--- config.mk ---
export PLATFORM = ihp-sg13g2
export DESIGN_NAME = class_arbiter
export DESIGN_NICKNAME = d
export VERILOG_FILES = /design/src/rtl/class_arbiter.sv
export SDC_FILE = /design/constraint.sdc
export NUM_CORES = 1
export LEC_CHECK = 0
export BUFFER_PORTS_ARGS = -buffer_cell sg13g2_buf_2
export CORE_MARGIN = 18
export CORE_UTILIZATION = 43
export CTS_CLUSTER_DIAMETER = 60
export DETAILED_ROUTE_END_ITERATION = 6
export HOLD_SLACK_MARGIN = 0.06
export PLACE_DENSITY = 0.77
export SYNTH_ARGS = -nofsm -noshare
export SYNTH_HDL_FRONTEND = slang
export SYNTH_SLANG_ARGS = --single-unit
--- constraint.sdc ---
create_clock -name clk -period 1.29 [get_ports clk]
set_input_delay 0.129 -clock clk [delete_from_list [all_inputs] [get_ports clk]]
set_output_delay 0.129 -clock clk [all_outputs]
set_load 0.03 [all_outputs]
--- src/rtl/class_arbiter.sv ---
// class_arbiter: weighted round-robin egress scheduler.
// Moves one word at a time from four class FIFOs into a shared output FIFO
// using a fixed IDLE -> POP -> WAIT -> PUSH cycle. Per-class weights set the
// burst length a class may keep before the pointer moves on.
// Optional feature: define STRICT_CLASS0_EN to give class 0 strict priority
// over the weighted round-robin (class 0 grants leave pointer and credit as is).
//
// state  | meaning
// IDLE   | waiting for an eligible class and room in the output FIFO
// POP    | pop pulse issued to the granted class FIFO
// WAIT   | FIFO read latency; capture the word and raise push
// PUSH   | push pulse issued to the output FIFO; return to IDLE
module class_arbiter #(
    parameter int LINE_SIZE   = 12,
    parameter int WEIGHT_BITS = 3
) (
    input  logic                     clk,
    input  logic                     reset,
    input  logic [4*LINE_SIZE-1:0]   data_in,
    input  logic [3:0]               almost_empty_signal,
    input  logic                     almost_full_signal,
    input  logic [4*WEIGHT_BITS-1:0] weight_cfg,
    output logic [3:0]               pop_signal,
    output logic                     push_signal,
    output logic [LINE_SIZE-1:0]     data_out,
    output logic [1:0]               grant,
    output logic                     busy
);

    typedef enum logic [1:0] {
        S_IDLE,
        S_POP,
        S_WAIT,
        S_PUSH
    } state_t;

    state_t                 state;
    logic [1:0]             ptr;
    logic [WEIGHT_BITS-1:0] cnt;

    logic [3:0]             elig;
    logic [1:0]             arb_w;
    logic [1:0]             arb_ptr;
    logic [WEIGHT_BITS-1:0] arb_cnt;
    logic [WEIGHT_BITS-1:0] wsel;
    logic [1:0]             cand;
    logic                   found;

    assign elig = ~almost_empty_signal;

    // Arbitration result for the current IDLE sample: winner plus next pointer/credit.
    always_comb begin
        arb_w   = ptr;
        arb_ptr = ptr;
        arb_cnt = cnt;
        wsel    = '0;
        cand    = '0;
        found   = 1'b0;
        if (elig[ptr] && cnt != '0) begin
            arb_cnt = cnt - 1'b1;
        end else begin
            // Search order ptr+1, ptr+2, ptr+3, ptr; any leftover credit is forfeited.
            for (int i = 1; i <= 4; i++) begin
                cand = ptr + 2'(i);
                if (!found && elig[cand]) begin
                    found = 1'b1;
                    arb_w = cand;
                end
            end
            wsel    = weight_cfg[arb_w*WEIGHT_BITS +: WEIGHT_BITS];
            arb_ptr = arb_w;
            // A weight of 0 behaves like 1, so the new burst credit is max(w,1)-1.
            arb_cnt = (wsel == '0) ? '0 : wsel - 1'b1;
        end
`ifdef STRICT_CLASS0_EN
        if (elig[0]) begin
            arb_w   = 2'd0;
            arb_ptr = ptr;
            arb_cnt = cnt;
        end
`endif
    end

    // Transfer sequencer with registered handshake outputs and arbitration state.
    always_ff @(posedge clk or negedge reset) begin
        if (!reset) begin
            state       <= S_IDLE;
            ptr         <= 2'd3;
            cnt         <= '0;
            pop_signal  <= 4'b0000;
            push_signal <= 1'b0;
            data_out    <= '0;
            grant       <= 2'd0;
            busy        <= 1'b0;
        end else begin
            case (state)
                S_IDLE: begin
                    pop_signal  <= 4'b0000;
                    push_signal <= 1'b0;
                    busy        <= 1'b0;
                    if (!almost_full_signal && (elig != 4'b0000)) begin
                        pop_signal <= 4'b0001 << arb_w;
                        grant      <= arb_w;
                        busy       <= 1'b1;
                        ptr        <= arb_ptr;
                        cnt        <= arb_cnt;
                        state      <= S_POP;
                    end
                end
                S_POP: begin
                    pop_signal <= 4'b0000;
                    state      <= S_WAIT;
                end
                S_WAIT: begin
                    data_out    <= data_in[grant*LINE_SIZE +: LINE_SIZE];
                    push_signal <= 1'b1;
                    state       <= S_PUSH;
                end
                S_PUSH: begin
                    push_signal <= 1'b0;
                    busy        <= 1'b0;
                    state       <= S_IDLE;
                end
                default: begin
                    state <= S_IDLE;
                end
            endcase
        end
    end

endmodule
# ---- After elaboration in Yosys (flattened, before gate mapping)
# Cells that the tools add are included.
dict set report totals {
  reg_bits 27
  elab_cells 74
  out_inout_bits 20
  in_bits 67
}
dict set report op_classes {
  shifts 3
  n_bitwise 1
  n_reduce_logical 18
  n_lt_le_gt_ge 4
  mux 29
  mul 2
  n_addsub 5
  eq_ne 4
}
# op n
set ops {}
lappend ops {{48-bit by 7-bit indexed part select with 12-bit output} 1}
lappend ops {{2-bit 2-to-1 mux} 7}
lappend ops {{2-bit by 3-bit less-than comparator with 1-bit output, second input constant} 4}
lappend ops {{12-bit by 5-bit indexed part select with 3-bit output} 1}
lappend ops {{1-bit 2-to-1 mux} 11}
lappend ops {{1-bit binary-select mux with 2-bit select} 4}
lappend ops {{2-bit by 2-bit multiplier with 4-bit output, second input constant} 2}
lappend ops {{2-bit case mux with 4 select lines} 1}
lappend ops {{4-bit case mux with 2 select lines} 1}
lappend ops {{3-bit 2-to-1 mux} 2}
lappend ops {{2-bit nonzero test} 3}
lappend ops {{3-bit by 1-bit subtractor with 3-bit output, second input constant} 2}
lappend ops {{1-bit logical AND} 5}
lappend ops {{2-bit adder, second input constant} 2}
lappend ops {{2-bit == test, second input constant} 2}
lappend ops {{1-bit logical NOT} 4}
lappend ops {{4-bit 2-to-1 mux} 1}
lappend ops {{4-bit inverter} 1}
lappend ops {{1-bit case mux with 2 select lines} 2}
lappend ops {{4-bit nonzero test} 1}
lappend ops {{1-bit by 2-bit left shift with 4-bit output, first input constant} 1}
lappend ops {{3-bit logical NOT} 1}
lappend ops {{3-bit nonzero test} 1}
lappend ops {{2-bit by 1-bit adder with 2-bit output, second input constant} 1}
lappend ops {{5 further kinds} 5}

# ---- Longest topological paths before layout
# Gate-level depths: netlist (run 1).
dict set report depth {
  ltp_word 22
  ltp_mapped 8
  depth_no_buf 6
}

# ---- Worst setup path before layout (run 1)
# Ideal clock, no wire load.
dict set report synth_timing {
  path_kind {flip-flop to flip-flop}
  from {reg ptr[1]}
  to {reg cnt[1]}
  required_ns 1.152
  n_path_buf 2
  path_stages_with_launch 9
  period_less_slack_ns 1.249
  arrival_time_ns 1.111
  slack_ns 0.041
  setup_time_ns 0.138
  cell_sequence {dfrbpq_1 buf_16 nor2b_1 o21ai_1 nand3_1 buf_4 mux4_1 nand3b_1 a221oi_1}
}
dict set report synth_between {
  elab_chain_len 22
  word_cells_on_any_way 35
  cone_classes {add/sub: 4; mul: 1; shift: 1; mux: 21; reduce/logical: 8}
}
# element line_no
set synth_lines {}
lappend synth_lines {{from (decl)} 38} ;# logic [1:0] ptr;
lappend synth_lines {{from (signal assigned)} 105} ;# ptr <= arb_ptr;
lappend synth_lines {{2-bit by 1-bit adder with 2-bit output} 64} ;# cand = ptr + 2'(i);
lappend synth_lines {{1-bit binary-select mux with 2-bit select} 65} ;# if (!found && elig[cand]) begin
lappend synth_lines {{1-bit 2-to-1 mux (not written as such)} 65}
lappend synth_lines {{1-bit 2-to-1 mux} 65}
lappend synth_lines {{1-bit 2-to-1 mux} 59} ;# if (elig[ptr] && cnt != '0) begin
lappend synth_lines {{1-bit logical NOT} 65}
lappend synth_lines {{1-bit logical AND} 65}
lappend synth_lines {{1-bit 2-to-1 mux} 65}
lappend synth_lines {{[6 not listed]} n/a}
lappend synth_lines {{1-bit logical AND} 65}
lappend synth_lines {{2-bit 2-to-1 mux} 65}
lappend synth_lines {{2-bit 2-to-1 mux} 59}
lappend synth_lines {{2-bit by 2-bit multiplier with 4-bit output} 70} ;# wsel = weight_cfg[arb_w*WEIGHT_BITS +: WEIGHT_BITS];
lappend synth_lines {{12-bit by 5-bit indexed part select with 3-bit output} 70}
lappend synth_lines {{3-bit by 1-bit subtractor with 3-bit output / 3-bit logical NOT (equally long branches)} 73} ;# arb_cnt = (wsel == '0) ? '0 : wsel - 1'b1;
lappend synth_lines {{3-bit 2-to-1 mux} 73}
lappend synth_lines {{3-bit 2-to-1 mux (*)} 59}
lappend synth_lines {{to (signal assigned)} 106} ;# cnt <= arb_cnt;
lappend synth_lines {{to (decl)} 39} ;# logic [WEIGHT_BITS-1:0] cnt;
# Every way passes the cells marked *; elsewhere a longest branch is shown, timed or not. The select of a mux whose other input is x is not followed.
# A chain may end at the register's enable or synchronous reset.

# ---- Final worst setup path (run 1)
# Ends and elaborated chain as after synthesis.

==> run summary, run 1 <==
HP Class: primary input to flop
max-fanout violation count: 0
CTS tree: built
Peak VDD IR: 11.6 mV
die area: 14,200 sq um
Leak: 193 nW
Fin. Hold Viols: 0
RSZ-0062 raised after global routing: yes
CTS Buf Count: 5
minimum clock period: 1.28 ns
placed cell areas: 3790 sq um
Root Buffer: buf_4
via count: 1,421
Mapped Cells: 136
worst-case clock buffer depth: 2
outcome: completed
diode count: 0
CTS sink count: 27
Design Area, Final: 3970 sq um
Pins Over Slew Limit: 0
post-synth cell types: 24
Finished Core Util: 60.6%
Iter 0 DRT Violations: 62
Die X: 119 um
Final Cycle Share: 99.1%
GR Overflow Total: 0
Area growth, synth to finish: 34.0%
vias per cell: 5.78
WL final: 6750 um
CP Data Required Time: 1.34 ns
gpl congestion: 0.558
Total GRT Usage: 6.53%
First-pass DRT Iterations: 4
n_taps: 0
PD cells: 1100 nW/um^2
pre-CTS WS: -0.0228 ns
initial core utilization: 45.2%
register area share after synthesis: 44.6%
total power: 4.37 mW
FF+latch count, synth: 27
initial antenna violation count: 0
dpl cells: 230
Max Freq: 0.782 GHz
Synth Net Count: 203
placed wire-length estimate: 5710 um
Die Span Y: 119 um
Startpoint Class: flop
Crit Path Max Fanout: 6
final setup fails: 0
core area: 6550 sq um
share of cells above drive strength 1: 43.1%
I/O Pins: 87
Ys Warns: 1
H-tree Lvls: 2
post-route ant nets: 0
port buffer count: 86
nature of the critical path endpoint: flop
vias in the first global route: 1,541
worst skew pair latency: 0.19 ns
largest net degree at the start of global routing: 9
Non-Filler Instances: 246
crit path DAT: 1.33 ns
Slew @ Worst Pin: 0.223 ns
Netlist Area Pre-Place: 2960 sq um
max_cap viols: 0
first-pass GRT wire length: 10,300 um
Crit Path Class: flop to flop
drt drc: 0
post-route setup slack: 0.0113 ns
wire per inst: 27.4 um
Setup Skew: 0.00371 ns
clock-pin slew of the registers on the worst-case setup and hold paths: 0.05 ns
num rows: 21
nets: 314
Avg Inst Size Synth: 21.8 sq um
max_slew headroom: 91.1%
metrics by stage:
stage,hold slack [ns],TNS [ns]
floorplan,0.226,0
global placement,0.279,0
detailed placement,0.283,-0.0270
CTS,0.171,0
global route,0.167,-0.372
finish,0.174,0
worst max-delay path: stages, from the launching register on:
cell and delay [ns]:
dfrbpq_2 0.21, nor2b_1 0.08, o21ai_1 0.12, nand3_1 0.14, buf_8 0.11, mux4_1 0.23, a21oi_1 0.09, a221oi_1 0.15
report_power, final:
group | switching [mW] | total, mW | internal, mW
logic | 0.960 | 2.16 | 1.20
registers | 0.191 | 1.89 | 1.70
clock network | 0.176 | 0.322 | 0.146
final timing paths:
path                                  to  cells past startpoint  slack [ns]               start
setup / recovery                  cnt[1]                      7        0.01              ptr[1]
hold / removal                  state[0]                      3        0.17  almost_full_signal
setup reg to reg                  cnt[1]                      7        0.01              ptr[1]
hold reg to reg            pop_signal[2]                      2        0.29       pop_signal[2]
max in group asynchronous   data_out[10]                      2        0.81               reset
min in group asynchronous   data_out[11]                      1        0.18               reset
cell usage in the layout (no fill, tap or decap), types with 2 or more instances in the layout:
cell type,count
nand2b_1,2
dfrbpq_1,25
nand2_1,3
buf_4,6
a21o_1,7
a21oi_1,7
nor2_1,4
buf_8,2
mux2_1,13
buf_1,17
nand4_1,2
a221oi_1,2
buf_2,93
nor3_1,5
nor2b_1,5
or2_1,2
inv_1,11
and2_1,4
mux4_1,17
nand3b_1,2
dfrbpq_2,2
o21ai_1,9
cell families (layout without fill, tap and decap cells):
logic type | count (synthesis) | count (layout) | share of synthesized area (%)
buf+inv | 19 | 129 | 5.88
simple gates | 34 | 34 | 10.5
mux | 30 | 30 | 29.8
compound gates | 26 | 26 | 9.19
flops | 27 | 27 | 44.6
Yosys cell counts (all sizes together):
cell type / count / area share (%)
a21o: 7 / 3.0
a21oi: 8 / 2.4
a221oi: 2 / 0.98
and2: 4 / 1.2
buf: 9 / 4.0
dfrbpq: 27 / 45
inv: 10 / 1.8
mux2: 13 / 8.0
mux4: 17 / 22
nand2: 3 / 0.73
nand2b: 2 / 0.61
nand3: 1 / 0.31
nand3b: 2 / 0.86
nand4: 2 / 0.73
nor2: 5 / 1.2
nor2b: 5 / 1.5
nor3: 6 / 1.8
nor4: 1 / 0.37
o21ai: 9 / 2.8
or2: 2 / 0.61
or3: 1 / 0.43
what timing repair did:
item,in CTS,in global routing
pin swaps,1,6
hold buffers,0,0
resized for setup,4,4
setup endpoints to repair,4,8
setup buffers,1,9
final cells by class:
cell class                 instances  area [sq um]
sequential                        27          1330
fill                             328          2580
clock buffer                       5          72.6
inverter                          10          54.4
multi-input combinational         90          1480
timing repair buffer             113          1030
clock inverter                     1          5.44
state kept, by name, indices dropped and copies added (netlist names):
register and count:
state 2, busy 1, push_signal 1, pop_signal 4
grant 2, cnt 3, ptr 2, data_out 12
per-layer routing:
metal	vias up	routed length [um]	global-route usage, %
Metal1	770	-	-
Metal2	635	3360	15.7
Metal3	16	3320	11.0
Metal4	0	71	0
Metal5	-	0	0
Power figures use the tool's default switching activity.
==> run 2, diff against run 1 <==
- CORE_UTILIZATION: 43 -> 52
- PLACE_DENSITY: 0.77 -> 0.87
- clock period: 1.29 -> 1.5 ns (I/O delays scaled with it)
==> run 2 against run 1 <==
Cell count fell by 6.1%. First-iteration DRC count grew 42%. Combinational power fell by 22%. Critical path depth did not move. Sequential power decreased by 14%. Non-clock buffer count shrank 15. Utilization increased by 10 points. Wire length down 2.5%. Die area down 12%. Clock skew shrank 0.0020 ns. Hold slack improved by 0.028 ns. Clock power fell by 16%. Largest cell class unchanged.
==> run summary, run 2 (synthesized netlist as in run 1, its figures left out) <==
outcome: completed
worst skew pair latency: 0.19 ns (about the same)
Metal4 usage: 0% (unchanged)
max-fanout violation count: 0 (unchanged)
Crit Path Max Fanout: 6 (unchanged)
Die X: 111 um (-6.3%)
CP Data Required Time: 1.55 ns (+0.21 ns)
initial antenna violation count: 0 (unchanged)
Iter 0 DRT Violations: 88 (+42%)
nets: 299 (-4.8%)
slowest stage delay, CP: 0.24 ns (about the same)
drt drc: 0 (unchanged)
Fin. Hold Viols: 0 (unchanged)
Setup Skew: 0.00170 ns (-0.00201 ns)
max reg flops: 12 (unchanged)
wire per inst: 28.5 um (+3.8%)
Peak VDD IR: 4.80 mV (-59%)
post-route ant nets: 0 (unchanged)
largest net degree at the start of global routing: 9 (unchanged)
HP Class: primary input to asynchronous set/reset pin
area of the multi-input gates: 1470 sq um (-1.1%)
First-pass DRT Iterations: 4 (unchanged)
first-pass GRT wire length: 10,000 um (-3.1%)
WL final: 6580 um (-2.5%)
nature of the critical path endpoint: flop
via count: 1,372 (-3.4%)
Top Family by Delay on Critical Path: compound AO/OA/AOI/OAI gates
Reg2Reg Depth: 7 (unchanged)
minimum clock period: 1.40 ns (+0.126 ns)
CTS sink count: 27 (unchanged)
core area: 5380 sq um (-18%)
Reg area: 1320 sq um (-0.27%)
Most Frequent Cell on Critical Path: a221oi_1
most common cell after layout, fill and taps aside: buf_2
H-tree Lvls: 2 (unchanged)
vias in the first global route: 1,481 (-3.9%)
Die Span Y: 111 um (-6.3%)
Slew @ Worst Pin: 0.353 ns (+0.130 ns)
RSZ-0062 raised after global routing: no
n_taps: 0 (unchanged)
die area: 12,400 sq um (-12%)
worst-case clock buffer depth: 2 (unchanged)
max_slew headroom: 85.9% (-5.2 points)
Largest Register: data_out
crit path DAT: 1.46 ns (+0.13 ns)
most frequent cells in the layout: buf_2 (88), dfrbpq_1 (27), mux4_1 (17)
launch point of the worst reg-to-reg path: ptr[1]
gpl congestion: 0.562 (+0.79%)
GR Overflow Total: 0 (unchanged)
routing usage on Metal2: 17.8% (+2.1 points)
Fillers: 241 (-27%)
num rows: 19 (-9.5%)
CP cell instances: buf_1 -> a21oi_1 -> a221oi_1 -> buf_2 -> mux4_1 -> nand3b_1 -> a221oi_1
setup TNS: 0 ns (unchanged)
setup slack, reg-to-reg: 0.1 ns (+0.08 ns)
final setup fails: 0 (unchanged)
WP buf/inv: 2 (+1)
Worst R2R End: cnt[1]
grt Metal3 use: 11.9% (+0.95 points)
initial core utilization: 55.1% (+9.9 points)
Finished Core Util: 70.8% (+10 points)
CTS tree: built
max_cap viols: 0 (unchanged)
vias per cell: 5.94 (+2.8%)
Crit Path Class: flop to flop
busiest grt layer: Metal2
Pins Over Slew Limit: 0 (unchanged)
Area growth, synth to finish: 28.5%
placed wire-length estimate: 5670 um (-0.66%)
biggest registers after layout: data_out: 12 flops, pop_signal: 4 flops, cnt: 3 flops
Final Cycle Share: 93.6% (-5.5 points)
hold buffer count at CTS: 0 (unchanged)
Max Freq: 0.712 GHz (-9.0%)
slowest CP cell: a221oi_1
Root Buffer: buf_4
I/O Pins: 87 (unchanged)
CTS Buf Count: 5 (unchanged)
clock-pin slew of the registers on the worst-case setup and hold paths: 0.05 ns (about the same)
Leak: 127 nW (-34%)
Startpoint Class: flop
Total GRT Usage: 7.25% (+0.72 points)
PD cells: 945 nW/um^2 (-14%)
port buffer count: 86 (unchanged)
share of cells above drive strength 1: 41.1% (-2.0 points)
diode count: 0 (unchanged)
-- run 2: changes by cell type in the layout (fill, tap and decap cells not counted), moves of 2 or more --
cell / before / now
dfrbpq_1: 25 / 27
dfrbpq_2: 2 / 0
buf_2: 93 / 88
buf_1: 17 / 8
buf_8: 2 / 0
-- run 2: per-stage QoR --
step	power (mW)	setup slack, ns	hold WS (ns)	area (sq um)	cells
2_1_floorplan	2.94	0.251	0.247	2960	136
3_3_place_gp	3.31	0.158	0.278	3720	225
3_5_place_dp	3.34	0.0896	0.281	3720	225
4_1_cts	3.61	0.0750	0.195	3800	231
5_1_grt	3.79	0.00856	0.198	3810	231
6_report	3.60	0.0953	0.202	3810	231
-- run 2: worst max-delay path by stage --
stage / startpoint / to / depth (start not counted) / slack, ns
detailed placement: almost_empty_signal[3] / cnt[1] / 8 / 0.09
global route: ptr[1] / cnt[1] / 7 / 0.009
finish: ptr[1] / cnt[1] / 7 / 0.1
global placement: almost_empty_signal[0] / cnt[1] / 8 / 0.16
CTS: ptr[1] / cnt[1] / 7 / 0.07
floorplan: ptr[1] / cnt[1] / 8 / 0.25
-- run 2: what timing repair did --
action,CTS,global route
setup buffers,0,1
resized for setup,0,1
endpoints found under the setup margin,0,1
-- run 2: final cells by class --
class | instances | area share, %
clock buffer | 5 | 1.91
sequential | 27 | 34.7
timing repair buffer | 98 | 23.3
clock inverter | 1 | 0.143
inverter | 10 | 1.43
multi-input combinational | 90 | 38.5
-- run 2: worst reg2reg max path, stage delays in order (launching register included) --
cell and delay, ns:
dfrbpq_1 0.23, buf_1 0.15, a21oi_1 0.09, a221oi_1 0.24, buf_2 0.17, mux4_1 0.13
nand3b_1 0.10, a221oi_1 0.16
-- run 2: routing by layer --
metal,vias to the layer above,wire [um]
Metal1,737,-
Metal2,619,3580
Metal3,16,2940
Metal4,0,58
Metal5,-,0
-- run 2: power by group --
part           switching [mW]  internal (mW)
logic                   0.765          0.928
clock network           0.146          0.125
registers               0.177           1.45
total                    1.09           2.51
==> run 3, diff against run 2 <==
- CELL_PAD_IN_SITES_DETAIL_PLACEMENT: default -> 1
- CELL_PAD_IN_SITES_GLOBAL_PLACEMENT: default -> 1
- CORE_UTILIZATION: 52 -> 41
- PLACE_DENSITY: 0.87 -> default
- PLACE_DENSITY_LB_ADDON: default -> 0.1
==> run 3 against run 2 <==
Wire length up 12%. Sequential share of layout area shrank 0.066 points. Sequential cell count stayed put. Power rose by 0.81%. Fmax up 2.0%. Non-clock buffer count unchanged. Die area increased by 18%. Cell count is the same. Setup slack improved by 0.027 ns. Combinational power about the same. Critical path type unchanged. Highest routed layer unchanged.
==> run summary, run 3 (synthesized netlist as in run 1, its figures left out) <==
CTS tree: built
CP cell instances: mux4_1 -> or2_1 -> nand4_1 -> o21ai_1 -> nor2_1 -> a21o_1
Fin. Hold Viols: 0 (unchanged)
Die Span Y: 121 um (+8.5%)
vias in the first global route: 1,593 (+7.6%)
Area growth, synth to finish: 28.7%
minimum clock period: 1.38 ns (-0.0270 ns)
Startpoint Class: flop
worst skew pair latency: 0.20 ns (about the same)
H-tree Lvls: 2 (unchanged)
slowest CP cell: mux4_1
Total GRT Usage: 7.01% (-0.25 points)
nets: 299 (unchanged)
crit path DAT: 1.46 ns (about the same)
Largest Register: data_out
placed wire-length estimate: 6260 um (+10%)
WL final: 7340 um (+12%)
hold buffer count at CTS: 0 (unchanged)
share of cells above drive strength 1: 40.7% (-0.43 points)
Pins Over Slew Limit: 0 (unchanged)
slowest stage delay, CP: 0.32 ns (+0.08 ns)
RSZ-0062 raised after global routing: no
diode count: 0 (unchanged)
PD cells: 951 nW/um^2 (+0.62%)
Setup Skew: 0.00358 ns (+0.00188 ns)
biggest registers after layout: data_out: 12 flops, pop_signal: 4 flops, cnt: 3 flops
clock-pin slew of the registers on the worst-case setup and hold paths: 0.05 ns (about the same)
drt drc: 0 (unchanged)
most frequent cells in the layout: buf_2 (87), dfrbpq_1 (27), mux4_1 (17)
nature of the critical path endpoint: flop
First-pass DRT Iterations: 4 (unchanged)
most common cell after layout, fill and taps aside: buf_2
Root Buffer: buf_4
final setup fails: 0 (unchanged)
I/O Pins: 87 (unchanged)
worst-case clock buffer depth: 2 (unchanged)
Crit Path Max Fanout: 7 (+1)
Peak VDD IR: 5.61 mV (+17%)
CTS Buf Count: 5 (unchanged)
setup TNS: 0 ns (unchanged)
Iter 0 DRT Violations: 76 (-14%)
vias per cell: 6.06 (+2.0%)
n_taps: 0 (unchanged)
max_cap viols: 0 (unchanged)
outcome: completed
gpl congestion: 0.577 (+2.6%)
largest net degree at the start of global routing: 9 (unchanged)
GR Overflow Total: 0 (unchanged)
Crit Path Class: flop to flop
post-route ant nets: 0 (unchanged)
CP Data Required Time: 1.58 ns (+0.03 ns)
core area: 7030 sq um (+31%)
first-pass GRT wire length: 11,000 um (+9.8%)
max reg flops: 12 (unchanged)
initial core utilization: 42.2% (-13 points)
wire per inst: 31.8 um (+12%)
Fillers: 465 (+93%)
Final Cycle Share: 91.8% (-1.8 points)
max_slew headroom: 86.4% (+0.46 points)
Die X: 121 um (+8.5%)
HP Class: primary input to asynchronous set/reset pin
via count: 1,399 (+2.0%)
Leak: 204 nW (+60%)
CTS sink count: 27 (unchanged)
max-fanout violation count: 0 (unchanged)
port buffer count: 86 (unchanged)
Hold WS: 0.163 ns (-0.0386 ns)
Slew @ Worst Pin: 0.341 ns (-0.0116 ns)
die area: 14,600 sq um (+18%)
Max Freq: 0.726 GHz (+2.0%)
initial antenna violation count: 0 (unchanged)
num rows: 22 (+3)
==> run 3: cell types whose count changed in the layout (fill, tap and decap cells not counted) <==
cell	delta
buf_1	+1
buf_2	-1
buf_8	+1
buf_4	-1
==> run 3: power breakdown <==
group / switching, mW / total [mW] / internal (mW)
Combinational: 0.767 / 1.70 / 0.932
Sequential: 0.191 / 1.65 / 1.45
Clock: 0.156 / 0.282 / 0.126
Total: 1.11 / 3.63 / 2.51
==> run 3: critical path, delay by kind of cell (launching register included) <==
kind / cells / cell delay (ns)
compound gates: 2 / 0.26
flops: 1 / 0.29
simple gates: 3 / 0.40
mux: 1 / 0.32
==> run 3: timing repair <==
item / 4_1_cts / 5_1_grt
endpoints found under the setup margin: 0 / 1
resized for setup: 0 / 1
setup buffers: 0 / 1
==> run 3: worst paths after layout <==
path	start	end	slack, ns	cells past startpoint
setup / recovery	ptr[0]	pop_signal[1]	0.12	6
hold / removal	reset	data_out[7]	0.16	1
setup reg to reg	ptr[0]	pop_signal[1]	0.12	6
hold reg to reg	pop_signal[2]	pop_signal[2]	0.29	2
max in group asynchronous	reset	data_out[9]	1.04	2
min in group clk	almost_full_signal	state[0]	0.19	3
==> run 3: through the flow <==
step                      power (mW)  std cells  cell area, sq um  setup WS, ns  utilization [%]
after CTS                       3.64        231              3800        0.0838             54.2
after global placement          3.31        225              3730         0.153             53.0
final                           3.63        231              3810         0.122             54.3
after detailed placement        3.35        225              3730        0.0865             53.0
after global routing            3.83        231              3810       0.00493             54.3
after floorplan                 2.94        136              2960         0.251                -
==> run 3: layout make-up <==
type / count / area, sq um / share of cell area [%]
timing repair buffer: 98 / 893 / 23.4
clock buffer: 5 / 72.6 / 1.90
sequential: 27 / 1320 / 34.7
multi-input combinational: 90 / 1470 / 38.4
clock inverter: 1 / 5.44 / 0.143
inverter: 10 / 54.4 / 1.43
==> run 3: layer usage <==
| metal | track usage (%) | wire length, um | part of all wire (%) |
|---|---|---|---|
| Metal2 | 18.4 | 4240 | 58 |
| Metal3 | 10.6 | 2960 | 40 |
| Metal4 | 0 | 137 | 1.9 |
| Metal5 | 0 | 0 | 0 |
